## src/rtl/memory_write_arbiter_pkg.sv

```systemverilog
// Shared types and width helpers for the memory write arbiter.
// FSM state encoding, default parameter values, grant width.
package memory_write_arbiter_pkg;

  localparam int DEF_NREQ       = 4;
  localparam int DEF_ADDR_WIDTH = 32;
  localparam int DEF_LEN_WIDTH  = 32;
  localparam int GRANT_WIDTH    = $clog2(DEF_NREQ);

  typedef enum logic [1:0] {
    IDLE  = 2'd0,
    ISSUE = 2'd1,
    WAIT  = 2'd2
  } state_t;

  function automatic int grant_width(input int n);
    return (n < 2) ? 1 : $clog2(n);
  endfunction

endpackage

```

## src/rtl/memory_write_arbiter_if.sv

```systemverilog
// Requester and engine side bundle of the memory write arbiter.
// slave: arbiter view; master: requesters + engine view.
interface memory_write_arbiter_if
  import memory_write_arbiter_pkg::*;
#(
  parameter int NREQ       = DEF_NREQ,
  parameter int ADDR_WIDTH = DEF_ADDR_WIDTH,
  parameter int LEN_WIDTH  = DEF_LEN_WIDTH
);

  localparam int GW = grant_width(NREQ);

  logic [NREQ*ADDR_WIDTH-1:0] req_addr;
  logic [NREQ*LEN_WIDTH-1:0]  req_len;
  logic [NREQ-1:0]            req_start;
  logic [NREQ-1:0]            req_busy;
  logic [NREQ-1:0]            req_done;
  logic [NREQ-1:0]            req_error;

  logic [ADDR_WIDTH-1:0]      m_addr;
  logic [LEN_WIDTH-1:0]       m_len;
  logic                       m_start;
  logic                       m_busy;
  logic                       m_done;
  logic                       m_error;

  logic [GW-1:0]              grant;
  logic                       grant_valid;
  logic                       proto_err;

  modport slave (
    input  req_addr, req_len, req_start,
    input  m_busy, m_done, m_error,
    output req_busy, req_done, req_error,
    output m_addr, m_len, m_start,
    output grant, grant_valid, proto_err
  );

  modport master (
    output req_addr, req_len, req_start,
    output m_busy, m_done, m_error,
    input  req_busy, req_done, req_error,
    input  m_addr, m_len, m_start,
    input  grant, grant_valid, proto_err
  );

endinterface

```

## src/rtl/memory_write_arbiter_rr.sv

```systemverilog
// Combinational round-robin picker: pending vector + last grant
// in, winner index + any out; search starts at last + 1.
module rr_arbiter
  import memory_write_arbiter_pkg::*;
#(
  parameter  int NREQ = DEF_NREQ,
  localparam int GW   = grant_width(NREQ)
) (
  input  logic [NREQ-1:0] pending,
  input  logic [GW-1:0]   last,
  output logic [GW-1:0]   winner,
  output logic            any
);

  // One spare bit so last + k never overflows before the wrap.
  localparam int SW = GW + 1;

  logic [SW-1:0] idx;

  // Walk from farthest to nearest; the nearest hit wins.
  always_comb begin
    winner = '0;
    any    = 1'b0;
    idx    = '0;
    for (int k = NREQ; k >= 1; k--) begin
      idx = {1'b0, last} + SW'(k);
      if (idx >= SW'(NREQ)) begin
        idx = idx - SW'(NREQ);
      end
      if (pending[idx[GW-1:0]]) begin
        winner = idx[GW-1:0];
        any    = 1'b1;
      end
    end
  end

endmodule

```

## src/rtl/memory_write_arbiter.sv

```systemverilog
// Shares one write engine among NREQ requesters, round-robin.
// Ports: clock, reset (async high), bus (slave modport).
module memory_write_arbiter
  import memory_write_arbiter_pkg::*;
#(
  parameter int NREQ       = DEF_NREQ,
  parameter int ADDR_WIDTH = DEF_ADDR_WIDTH,
  parameter int LEN_WIDTH  = DEF_LEN_WIDTH
) (
  input logic                   clock,
  input logic                   reset,
  memory_write_arbiter_if.slave bus
);

  localparam int GW = grant_width(NREQ);

  state_t                state_q, state_d;

  logic [NREQ-1:0]       pending_q, busy_q;
  logic [NREQ-1:0]       accept, clr_pend, clr_busy;
  logic [NREQ-1:0]       grant_oh;
  logic [ADDR_WIDTH-1:0] addr_rf [NREQ];
  logic [LEN_WIDTH-1:0]  len_rf  [NREQ];

  logic [GW-1:0]         grant_q, grant_d;
  logic [GW-1:0]         last_q, last_d;
  logic [GW-1:0]         winner;
  logic                  any;

  logic                  gv_q, gv_d;
  logic                  start_q, start_d;
  logic [ADDR_WIDTH-1:0] m_addr_q, m_addr_d;
  logic [LEN_WIDTH-1:0]  m_len_q, m_len_d;
  logic [NREQ-1:0]       done_q, done_d;
  logic [NREQ-1:0]       err_q, err_d;

  logic                  perr_q;
  logic                  bad_done, bad_start;

  assign accept    = bus.req_start & ~busy_q;
  assign bad_start = |(bus.req_start & busy_q);
  assign grant_oh  = {{(NREQ-1){1'b0}}, 1'b1} << grant_q;

  rr_arbiter #(
    .NREQ (NREQ)
  ) u_rr (
    .pending (pending_q),
    .last    (last_q),
    .winner  (winner),
    .any     (any)
  );

  always_comb begin
    state_d  = state_q;
    grant_d  = grant_q;
    last_d   = last_q;
    gv_d     = gv_q;
    m_addr_d = m_addr_q;
    m_len_d  = m_len_q;
    start_d  = 1'b0;
    done_d   = '0;
    err_d    = '0;
    clr_pend = '0;
    clr_busy = '0;
    bad_done = 1'b0;
    unique case (state_q)
      IDLE: begin
        bad_done = bus.m_done;
        // Hold off one cycle after a completion so the
        // engine's busy settles and the owner can re-request.
        if (any && !bus.m_busy && !(|done_q)) begin
          state_d  = ISSUE;
          grant_d  = winner;
          last_d   = winner;
          gv_d     = 1'b1;
          m_addr_d = addr_rf[winner];
          m_len_d  = len_rf[winner];
          start_d  = 1'b1;
        end
      end
      ISSUE: begin
        bad_done = bus.m_done;
        clr_pend = grant_oh;
        state_d  = WAIT;
      end
      WAIT: begin
        if (bus.m_done) begin
          done_d   = grant_oh;
          err_d    = bus.m_error ? grant_oh : '0;
          clr_busy = grant_oh;
          gv_d     = 1'b0;
          state_d  = IDLE;
        end
      end
      default: begin
        state_d = IDLE;
      end
    endcase
  end

  always_ff @(posedge clock or posedge reset) begin
    if (reset) begin
      state_q  <= IDLE;
      grant_q  <= '0;
      last_q   <= GW'(NREQ - 1);
      gv_q     <= 1'b0;
      start_q  <= 1'b0;
      m_addr_q <= '0;
      m_len_q  <= '0;
      done_q   <= '0;
      err_q    <= '0;
    end else begin
      state_q  <= state_d;
      grant_q  <= grant_d;
      last_q   <= last_d;
      gv_q     <= gv_d;
      start_q  <= start_d;
      m_addr_q <= m_addr_d;
      m_len_q  <= m_len_d;
      done_q   <= done_d;
      err_q    <= err_d;
    end
  end

  always_ff @(posedge clock or posedge reset) begin
    if (reset) begin
      pending_q <= '0;
      busy_q    <= '0;
      perr_q    <= 1'b0;
      for (int i = 0; i < NREQ; i++) begin
        addr_rf[i] <= '0;
        len_rf[i]  <= '0;
      end
    end else begin
      pending_q <= (pending_q & ~clr_pend) | accept;
      busy_q    <= (busy_q & ~clr_busy) | accept;
      perr_q    <= perr_q | bad_start | bad_done;
      for (int i = 0; i < NREQ; i++) begin
        if (accept[i]) begin
          addr_rf[i] <=
            bus.req_addr[i*ADDR_WIDTH +: ADDR_WIDTH];
          len_rf[i]  <=
            bus.req_len[i*LEN_WIDTH +: LEN_WIDTH];
        end
      end
    end
  end

  assign bus.req_busy    = busy_q;
  assign bus.req_done    = done_q;
  assign bus.req_error   = err_q;
  assign bus.m_addr      = m_addr_q;
  assign bus.m_len       = m_len_q;
  assign bus.m_start     = start_q;
  assign bus.grant       = grant_q;
  assign bus.grant_valid = gv_q;
  assign bus.proto_err   = perr_q;

endmodule
```

## src/flat_wrapper.sv

```systemverilog
// flat-port wrapper written by rule: the top's interface ports become plain ports
module memory_write_arbiter_flat import memory_write_arbiter_pkg::*;
#(
  parameter int NREQ       = DEF_NREQ,
  parameter int ADDR_WIDTH = DEF_ADDR_WIDTH,
  parameter int LEN_WIDTH  = DEF_LEN_WIDTH
)
  (clock, reset, bus_req_addr, bus_req_len, bus_req_start, bus_m_busy, bus_m_done, bus_m_error, bus_req_busy, bus_req_done, bus_req_error, bus_m_addr, bus_m_len, bus_m_start, bus_grant, bus_grant_valid, bus_proto_err);
  memory_write_arbiter_if #(.NREQ(NREQ), .ADDR_WIDTH(ADDR_WIDTH), .LEN_WIDTH(LEN_WIDTH)) bus_i ();
  input logic clock;
  input logic reset;
  input wire logic [$bits(bus_i.req_addr)-1:0] bus_req_addr;
  input wire logic [$bits(bus_i.req_len)-1:0] bus_req_len;
  input wire logic [$bits(bus_i.req_start)-1:0] bus_req_start;
  input wire logic [$bits(bus_i.m_busy)-1:0] bus_m_busy;
  input wire logic [$bits(bus_i.m_done)-1:0] bus_m_done;
  input wire logic [$bits(bus_i.m_error)-1:0] bus_m_error;
  output wire logic [$bits(bus_i.req_busy)-1:0] bus_req_busy;
  output wire logic [$bits(bus_i.req_done)-1:0] bus_req_done;
  output wire logic [$bits(bus_i.req_error)-1:0] bus_req_error;
  output wire logic [$bits(bus_i.m_addr)-1:0] bus_m_addr;
  output wire logic [$bits(bus_i.m_len)-1:0] bus_m_len;
  output wire logic [$bits(bus_i.m_start)-1:0] bus_m_start;
  output wire logic [$bits(bus_i.grant)-1:0] bus_grant;
  output wire logic [$bits(bus_i.grant_valid)-1:0] bus_grant_valid;
  output wire logic [$bits(bus_i.proto_err)-1:0] bus_proto_err;
  assign bus_i.req_addr = bus_req_addr;
  assign bus_i.req_len = bus_req_len;
  assign bus_i.req_start = bus_req_start;
  assign bus_i.m_busy = bus_m_busy;
  assign bus_i.m_done = bus_m_done;
  assign bus_i.m_error = bus_m_error;
  assign bus_req_busy = bus_i.req_busy;
  assign bus_req_done = bus_i.req_done;
  assign bus_req_error = bus_i.req_error;
  assign bus_m_addr = bus_i.m_addr;
  assign bus_m_len = bus_i.m_len;
  assign bus_m_start = bus_i.m_start;
  assign bus_grant = bus_i.grant;
  assign bus_grant_valid = bus_i.grant_valid;
  assign bus_proto_err = bus_i.proto_err;
  memory_write_arbiter #(.NREQ(NREQ), .ADDR_WIDTH(ADDR_WIDTH), .LEN_WIDTH(LEN_WIDTH)) u_core (.clock(clock), .reset(reset), .bus(bus_i));
endmodule
```

## config.mk

```make
export PLATFORM = asap7
export DESIGN_NAME = memory_write_arbiter_flat
export DESIGN_NICKNAME = d
export VERILOG_FILES = /design/src/rtl/memory_write_arbiter_pkg.sv /design/src/rtl/memory_write_arbiter_if.sv /design/src/rtl/memory_write_arbiter_rr.sv /design/src/rtl/memory_write_arbiter.sv /design/src/flat_wrapper.sv
export SDC_FILE = /design/constraint.sdc
export NUM_CORES = 1
export LEC_CHECK = 0
export BUFFER_PORTS_ARGS = -buffer_cell BUFx3_ASAP7_75t_R
export CAP_MARGIN = 20
export CELL_PAD_IN_SITES_DETAIL_PLACEMENT = 0
export CELL_PAD_IN_SITES_GLOBAL_PLACEMENT = 1
export CORE_MARGIN = 0.5
export CORE_UTILIZATION = 49
export CORNER = TC
export DETAILED_ROUTE_END_ITERATION = 12
export PLACE_DENSITY_LB_ADDON = 0.1
export SLEW_MARGIN = 30
export SYNTH_ARGS = -nofsm -noshare
export SYNTH_HDL_FRONTEND = slang
export SYNTH_HIERARCHICAL = 1
export SYNTH_MINIMUM_KEEP_SIZE = 0
export SYNTH_SLANG_ARGS = --single-unit
export TNS_END_PERCENT = 30
```

## constraint.sdc

```tcl
# times in ps, capacitances in fF
create_clock -name clock -period 2190 [get_ports clock]
set_input_delay 109.5 -clock clock [delete_from_list [all_inputs] [get_ports clock]]
set_output_delay 109.5 -clock clock [all_outputs]
set_load 1 [all_outputs]
```

==> impl_metrics.csv, run 1 <==
group,metric,value,unit
clocking,cts_hold_buf,0,
logic_synthesis,synthesis.area,242,µm²
die,dieArea,540,µm²
logic_synthesis,netlist.area_leader.share,53.9,%
power_and_ir_drop,pwr_density_cell,3440,nW/µm²
clocking,post_cts_resize_count,0,
sta,hold_viol_final,0,
final_layout,regArea,131,µm²
clocking,cts_htree_levels,1,
sta,tns,0,ps
worst_setup_path,critPathArrivalTime,624,ps
logic_synthesis,ys_types,26,
final_layout,fin_cells,2439,
routing,wl_per_cell,2.25,µm
sta,fmax,1800,MHz
logic_synthesis,avgSynthCellArea,0.147,µm²
worst_setup_path,crit_top_cell,"BUFx24",
final_layout,fin_nets,2527,
worst_setup_path,path_buf_inv,4,
worst_setup_path,reg2reg_from,"u_core/pending_q[3]",
final_layout,multi_input_area,92.5,µm²
final_layout,area_growth,22.2,%
global_routing,first_global_vias,15380,
worst_setup_path,crit_start,"u_core/pending_q[3]",
sta,drv_slew,0,
global_routing,grt.total_usage,12.1,%
clocking,clockBufferDepth,3,
worst_setup_path,cp_slowest_cell,"AO21x2",
clocking,cts_buffers,20,
clocking,post-cts-setup-buffers,0,
die,die_h,23.2,µm
routing,wl,5.48,mm
logic_synthesis,yosysWarnings,34,
die,rows,82,
power_and_ir_drop,power.leakage,0.211,µW
logic_synthesis,synth_comb_area_leader,"compound AO/OA/AOI/OAI gates",
worst_setup_path,cp_cell_sequence,"INVx1, AND2x2, AO21x1, AO32x1, AO21x2, BUFx6f, BUFx24, BUFx24, NAND2x1, OA211x2, OR3x1, OA21x2",
clocking,cts_tree,"done",
clocking,clk_pin_slew,16,ps
global_routing,grt_max_degree,168,
sta,worst_pin_slew,218,ps
sta,fin_skew,8.26,ps
worst_setup_path,cp_data_required_time,2257,ps
worst_setup_path,critical_path_class,"flop to flop",
die,die_x,23.2,µm
routing,vias,17162,
die,ioPinCount,346,
flow_run,cap_violations,0,
routing,m3_length,2.56,mm
place,dp_hpwl,3.60,mm
clocking,cts.sinks,345,
place,dp_cells,2398,
sta,rsz0062_at_grt,"false",
clocking,clk_latency,91,ps
status,status,"finished clean",
global_routing,grt_overflow,0,
routing,dr_wl_m4,585,µm
worst_setup_path,crit_fanout,55,
final_layout,layout_commonest_cell,"NAND2x1",
worst_setup_path,critPathTopFamily,"compound AO/OA/AOI/OAI gates",
logic_synthesis,synth_area_leaders,"DFFASRHQNx1 54%, NAND2x1 14%, OA21x2 14%, OA211x2 6.2%, INVx1 4.1%",
worst_setup_path,setup.worst_path.end_class,"flop",
power_and_ir_drop,vdd_drop_max,1550,µV
logic_synthesis,synthAdderAreaFrac,0,%
logic_synthesis,yosys.area.top_type,"DFFASRHQNx1",
routing,drt-initial-drc-count,400,
clocking,cts-root-buf,"BUFx8",
sta,finalCritPeriodShare,25.4,%
routing,vias_per_cell,7.04,
routing,firstDrtPassIters,4,
routing,drc,0,
final_layout,fillers,2686,
place,place_congestion,0.553,
sta,period_needed,557,ps
final_layout,layout_common_cells,"395 x NAND2x1, 352 x BUFx3, 345 x DFFASRHQNx1, 345 x TIEHIx1, 329 x OA21x2",
logic_synthesis,synth-seq-cells,345,
place,port_buffers,345,
hold_path,hold_path_class,"input pin to asynchronous set/reset pin",
sta,setup_viol,0,
logic_synthesis,synth_xor_xnor_area_share,0,%
final_layout,drive_above_1_share,38.5,%
logic_synthesis,synth_cells,1645,
worst_setup_path,crit_path_start_kind,"flop",
logic_synthesis,ys_seq_area_share,53.9,%
final_layout,antennaDiodeCount,0,
routing,final_antenna_net_count,0,
worst_setup_path,slowest_delay,70,ps
sta,relSlewSlack,31.8,%
logic_synthesis,synth_compound_area_share,20.7,%
global_routing,grt_pass1_wl,8.28,mm
logic_synthesis,synth-simple-area-share,17.4,%
die,start_util,49.3,%
routing,drt-m2-wl,2.05,mm
die,core_area,491,µm²
-- through the flow --
| stage | total power (µW) | instance area, µm² | hold WS [ps] | utilization, % | setup WS, ps |
|---|---|---|---|---|---|
| after floorplan | 808 | 258 | 55.1 | - | 771 |
| after global placement | 866 | 285 | 56.5 | 58.0 | 1721 |
| after detailed placement | 874 | 286 | 57.8 | 58.1 | 1704 |
| after CTS | 1010 | 294 | 34.7 | 59.8 | 1699 |
| after global routing | 1050 | 296 | 16.3 | 60.3 | 1634 |
| final | 1020 | 296 | 23.7 | 60.3 | 1633 |
-- cell usage after synthesis, drive strengths merged --
master	n
AO221	2
OR5	1
AO21	6
INV	228
AO32	1
OA21	329
OR2	3
AND5	2
NAND2	395
AND2	6
OR3	66
DFFASRHQN	345
TIEHI	1
OAI21	4
BUF	117
AND3	5
NOR2	1
OA211	129
OR4	1
AND4	2
AOI21	1
-- where the power goes --
group          leakage [µW]  switching (µW)  internal, µW
sequential           0.0659            58.6           316
clock                0.0121            64.4          74.2
combinational         0.133             221           284
-- cells by family after synthesis --
group | count (synthesis)
simple gates | 482
compound gates | 472
flops | 345
buf+inv | 345
other cells | 1
-- worst paths after layout --
path / endpoint / slack (ps) / cells after the start
min reg2reg: u_core/pending_q[3] / 57 / 1
max: u_core/bus.m_addr[13] / 1633 / 12
max in group asynchronous: u_core/last_q[1] / 1911 / 6
max reg2reg: u_core/bus.m_addr[13] / 1633 / 12
min: u_core/addr_rf[108] / 24 / 2
min in group clock: u_core/addr_rf[56] / 36 / 2
-- cell type report --
type	count	share of cell area, %
flip-flops and latches	345	44.2
multi-input cells	954	31.2
repair buffers	368	11.8
tie cells	345	5.09
inverters	228	3.40
clock buffers	33	2.66
well taps	164	1.61
clock inverters	2	0.0492
-- routing by layer --
metal | vias to the layer above | global-route usage, % | share of wire [%]
M7 | - | 0 | 0
M2 | 9563 | 29.4 | 37
M1 | 6182 | - | -
M6 | 0 | 0.0119 | 0
M3 | 1172 | 23.4 | 47
M5 | 2 | 3.62 | 5.2
M4 | 243 | 3.43 | 11
-- registers in the layout, indices dropped and copies added, names as in the netlist, 2 cells and up --
register and count:
u_core/addr_rf 128, u_core/bus.grant 2, u_core/bus.m_addr 32, u_core/bus.m_len 32
u_core/bus.req_busy 4, u_core/bus.req_done 4, u_core/bus.req_error 4, u_core/last_q 2
u_core/len_rf 128, u_core/pending_q 4, u_core/state_q 2
No activity file was read; power rests on OpenSTA's default activity.
==> run 2, diff against run 1 <==
--- a/config.mk
+++ b/config.mk
@@ -5,12 +5,13 @@
 export SDC_FILE = /design/constraint.sdc
 export NUM_CORES = 1
 export LEC_CHECK = 0
+export ABC_AREA = 1
 export BUFFER_PORTS_ARGS = -buffer_cell BUFx3_ASAP7_75t_R
 export CAP_MARGIN = 20
 export CELL_PAD_IN_SITES_DETAIL_PLACEMENT = 0
 export CELL_PAD_IN_SITES_GLOBAL_PLACEMENT = 1
 export CORE_MARGIN = 0.5
-export CORE_UTILIZATION = 49
+export CORE_UTILIZATION = 41
 export CORNER = TC
 export DETAILED_ROUTE_END_ITERATION = 12
 export PLACE_DENSITY_LB_ADDON = 0.1
==> constraint.sdc (replaced) <==
# times in ps, capacitances in fF
create_clock -name clock -period 450 [get_ports clock]
set_input_delay 22.5 -clock clock [delete_from_list [all_inputs] [get_ports clock]]
set_output_delay 22.5 -clock clock [all_outputs]
set_load 1 [all_outputs]
==> run 2 against run 1 <==
First-iteration DRC count rose by 2.5%. Via count rose by 37%. Global-route usage rose by 0.49 points. Cell count rose by 50%. Non-clock buffer count rose by 865. Fmax rose by 29%. Register-to-register slack got worse by 1600 ps. Count of clock-buffer cells in the layout fell by 2. Worst hold slack got worse by 22 ps. Critical path type unchanged. Critical endpoint is now u_core/bus.m_addr[27].
==> impl_metrics.csv, run 2 <==
group,metric,value,unit
worst_setup_path,reg2reg_depth,12,
routing,final_antenna_net_count,0,
worst_setup_path,setup.worst_path.end_class,"flop",
clocking,clockBufferDepth,3,
die,die_h,26.5,µm
logic_synthesis,synth_compound_area_share,20.7,%
place,place_congestion,0.574,
logic_synthesis,synth.top_cells.by_count,"345 x DFFASRHQNx1, 294 x INVx1, 256 x AO21x1",
place,dp_hpwl,4.82,mm
routing,firstDrtPassIters,4,
clocking,cts_tree,"done",
clocking,cts-root-buf,"BUFx8",
logic_synthesis,yosysWarnings,34,
status,status,"finished clean",
hold_path,whs_path_depth,5,
hold_path,hold_path_class,"input pin to flop",
final_layout,area_growth,43.4,%
sta,tns,0,ps
final_layout,fin_cells,3665,
die,die_x,26.5,µm
sta,hold_viol_final,0,
logic_synthesis,netlist.area_leader.share,48.9,%
routing,drt-initial-drc-count,410,
routing,vias,23466,
logic_synthesis,avgSynthCellArea,0.137,µm²
final_layout,layout_commonest_cell,"BUFx2",
logic_synthesis,synth-simple-area-share,20.9,%
routing,vias_per_cell,6.40,
sta,period_needed,431,ps
sta,setup_viol,0,
global_routing,grt_max_degree,85,
clocking,clk_latency,92,ps
logic_synthesis,synthAdderAreaFrac,0,%
routing,drc,0,
logic_synthesis,ys_types,27,
logic_synthesis,yosysMostFrequentCell,"DFFASRHQNx1",
routing,wl_per_cell,2.08,µm
final_layout,fin_nets,3681,
sta,finalCritPeriodShare,95.8,%
global_routing,grt.total_usage,12.6,%
worst_setup_path,crit_fanout,43,
worst_setup_path,critPathArrivalTime,502,ps
clocking,cts.sinks,345,
worst_setup_path,critical_path_class,"flop to flop",
global_routing,grt_overflow,0,
die,ioPinCount,346,
logic_synthesis,synthesis.area,267,µm²
final_layout,layout_common_cells,"845 x BUFx2, 362 x BUFx3, 345 x DFFASRHQNx1, 345 x TIEHIx1, 288 x INVx1",
clocking,clk_pin_slew,16,ps
logic_synthesis,synth_comb_area_leader,"simple AND/OR/NAND/NOR gates",
worst_setup_path,r2r_slack,19,ps
logic_synthesis,synth_area_leaders,"DFFASRHQNx1 49%, AOI21x1 8.6%, AO21x1 8.4%, NOR2x1 6.5%, AND3x1 6.3%",
place,port_buffers,345,
logic_synthesis,synth_cells,1957,
die,rows,94,
logic_synthesis,synthArstFlopShare,100,%
logic_synthesis,synth_ff_type,"DFFASRHQNx1",
global_routing,grt_pass1_wl,11.2,mm
die,dieArea,704,µm²
clocking,cts_buffers,21,
logic_synthesis,synth-seq-cells,345,
place,dp_cells,2786,
flow_run,cap_violations,0,
sta,fin_skew,8.79,ps
final_layout,top_regs,"u_core/addr_rf: 128 flops, u_core/len_rf: 128 flops",
die,start_util,41.3,%
logic_synthesis,yosys.area.top_type,"DFFASRHQNx1",
global_routing,first_global_vias,20472,
sta,drv_slew,0,
final_layout,drive_above_1_share,39.7,%
final_layout,antennaDiodeCount,0,
clocking,cts_htree_levels,1,
sta,relSlewSlack,32.0,%
sta,rsz0062_at_grt,"false",
logic_synthesis,synth_xor_xnor_area_share,0.125,%
sta,fmax,2320,MHz
final_layout,fillers,3533,
logic_synthesis,ys_seq_area_share,48.9,%
worst_setup_path,crit_path_start_kind,"flop",
routing,wl,7.62,mm
worst_setup_path,cp_data_required_time,521,ps
sta,worst_pin_slew,218,ps
die,core_area,647,µm²
run 2: cell types whose count changed after synthesis, moves of 66 or more:
cell	change
OR3x1	-66
OA21x2	-329
NAND2x1	-240
OAI21x1	+75
AND3x1	+188
NOR2x1	+199
OA211x2	-129
AOI21x1	+197
INVx1	+69
AND2x2	+72
AO21x1	+251
run 2: per-layer routing:
layer	vias up	GRT usage (%)	part of all wire, %	wire [µm]
M7	-	0	0	0
M6	0	0	0	0
M5	0	1.69	2.4	183
M4	249	2.24	10	787
M3	1560	25.0	48	3650
M2	12903	32.7	39	2990
M1	8754	-	-	-
run 2: final cells by class:
type	count	area (µm²)	share of cell area (%)
clock inverter	5	0.437	0.114
multi-input combinational	1173	112	29.1
tie	345	15.1	3.93
clock buffer	31	7.60	1.98
sequential	345	131	34.1
timing repair buffer	1233	97.8	25.5
inverter	297	13.4	3.48
tap	236	6.88	1.79
run 2: timing repair:
action	CTS	global route
setup buffers	0	0
hold endpoints to repair	356	131
hold buffers	565	276
setup endpoints to repair	0	35
run 2: critical path, cell delays in order, from the launching register on:
cell	delay [ps]
DFFASRHQNx1	60
INVx2	27
XOR2x1	41
OAI21x1	24
NAND2x1	23
NAND2x1	13
AOI21x1	14
NOR2x1	40
BUFx6f	43
AND2x2	47
NOR2x1	17
NOR2x1	16
AOI21x1	13
run 2: worst paths after layout:
check / start / endpoint
hold / removal: bus_req_addr[70] / u_core/addr_rf[38]
max in group asynchronous: reset / u_core/len_rf[102]
min in group asynchronous: reset / u_core/last_q[0]
setup / recovery: u_core/last_q[0] / u_core/bus.m_addr[27]
hold reg to reg: u_core/bus.grant_valid / u_core/bus.grant_valid
setup reg to reg: u_core/last_q[0] / u_core/bus.m_addr[27]
run 2: cells by family (layout without fill, tap and decap cells):
group,Yosys count,after routing
xor+xnor,2,2
flops,345,345
buf+inv,438,1566
other cells,1,345
simple gates,634,634
compound gates,537,537
run 2: through the flow:
| stage | setup slack [ps] | hold WS (ps) | util (%) | instance area (µm²) |
|---|---|---|---|---|
| 2_1_floorplan | 78.7 | 18.9 | - | 283 |
| 3_3_place_gp | 22.6 | 39.4 | 48.4 | 313 |
| 3_5_place_dp | 16.2 | 37.3 | 48.4 | 313 |
| 4_1_cts | 15.2 | -40.3 | 56.1 | 363 |
| 5_1_grt | 5.24 | 0.226 | 59.3 | 384 |
| 6_report | 18.8 | 1.68 | 59.3 | 384 |
Power of run 2 is not shown: default switching activity piles up to over one toggle a cycle in this logic, so the estimate is an artifact.
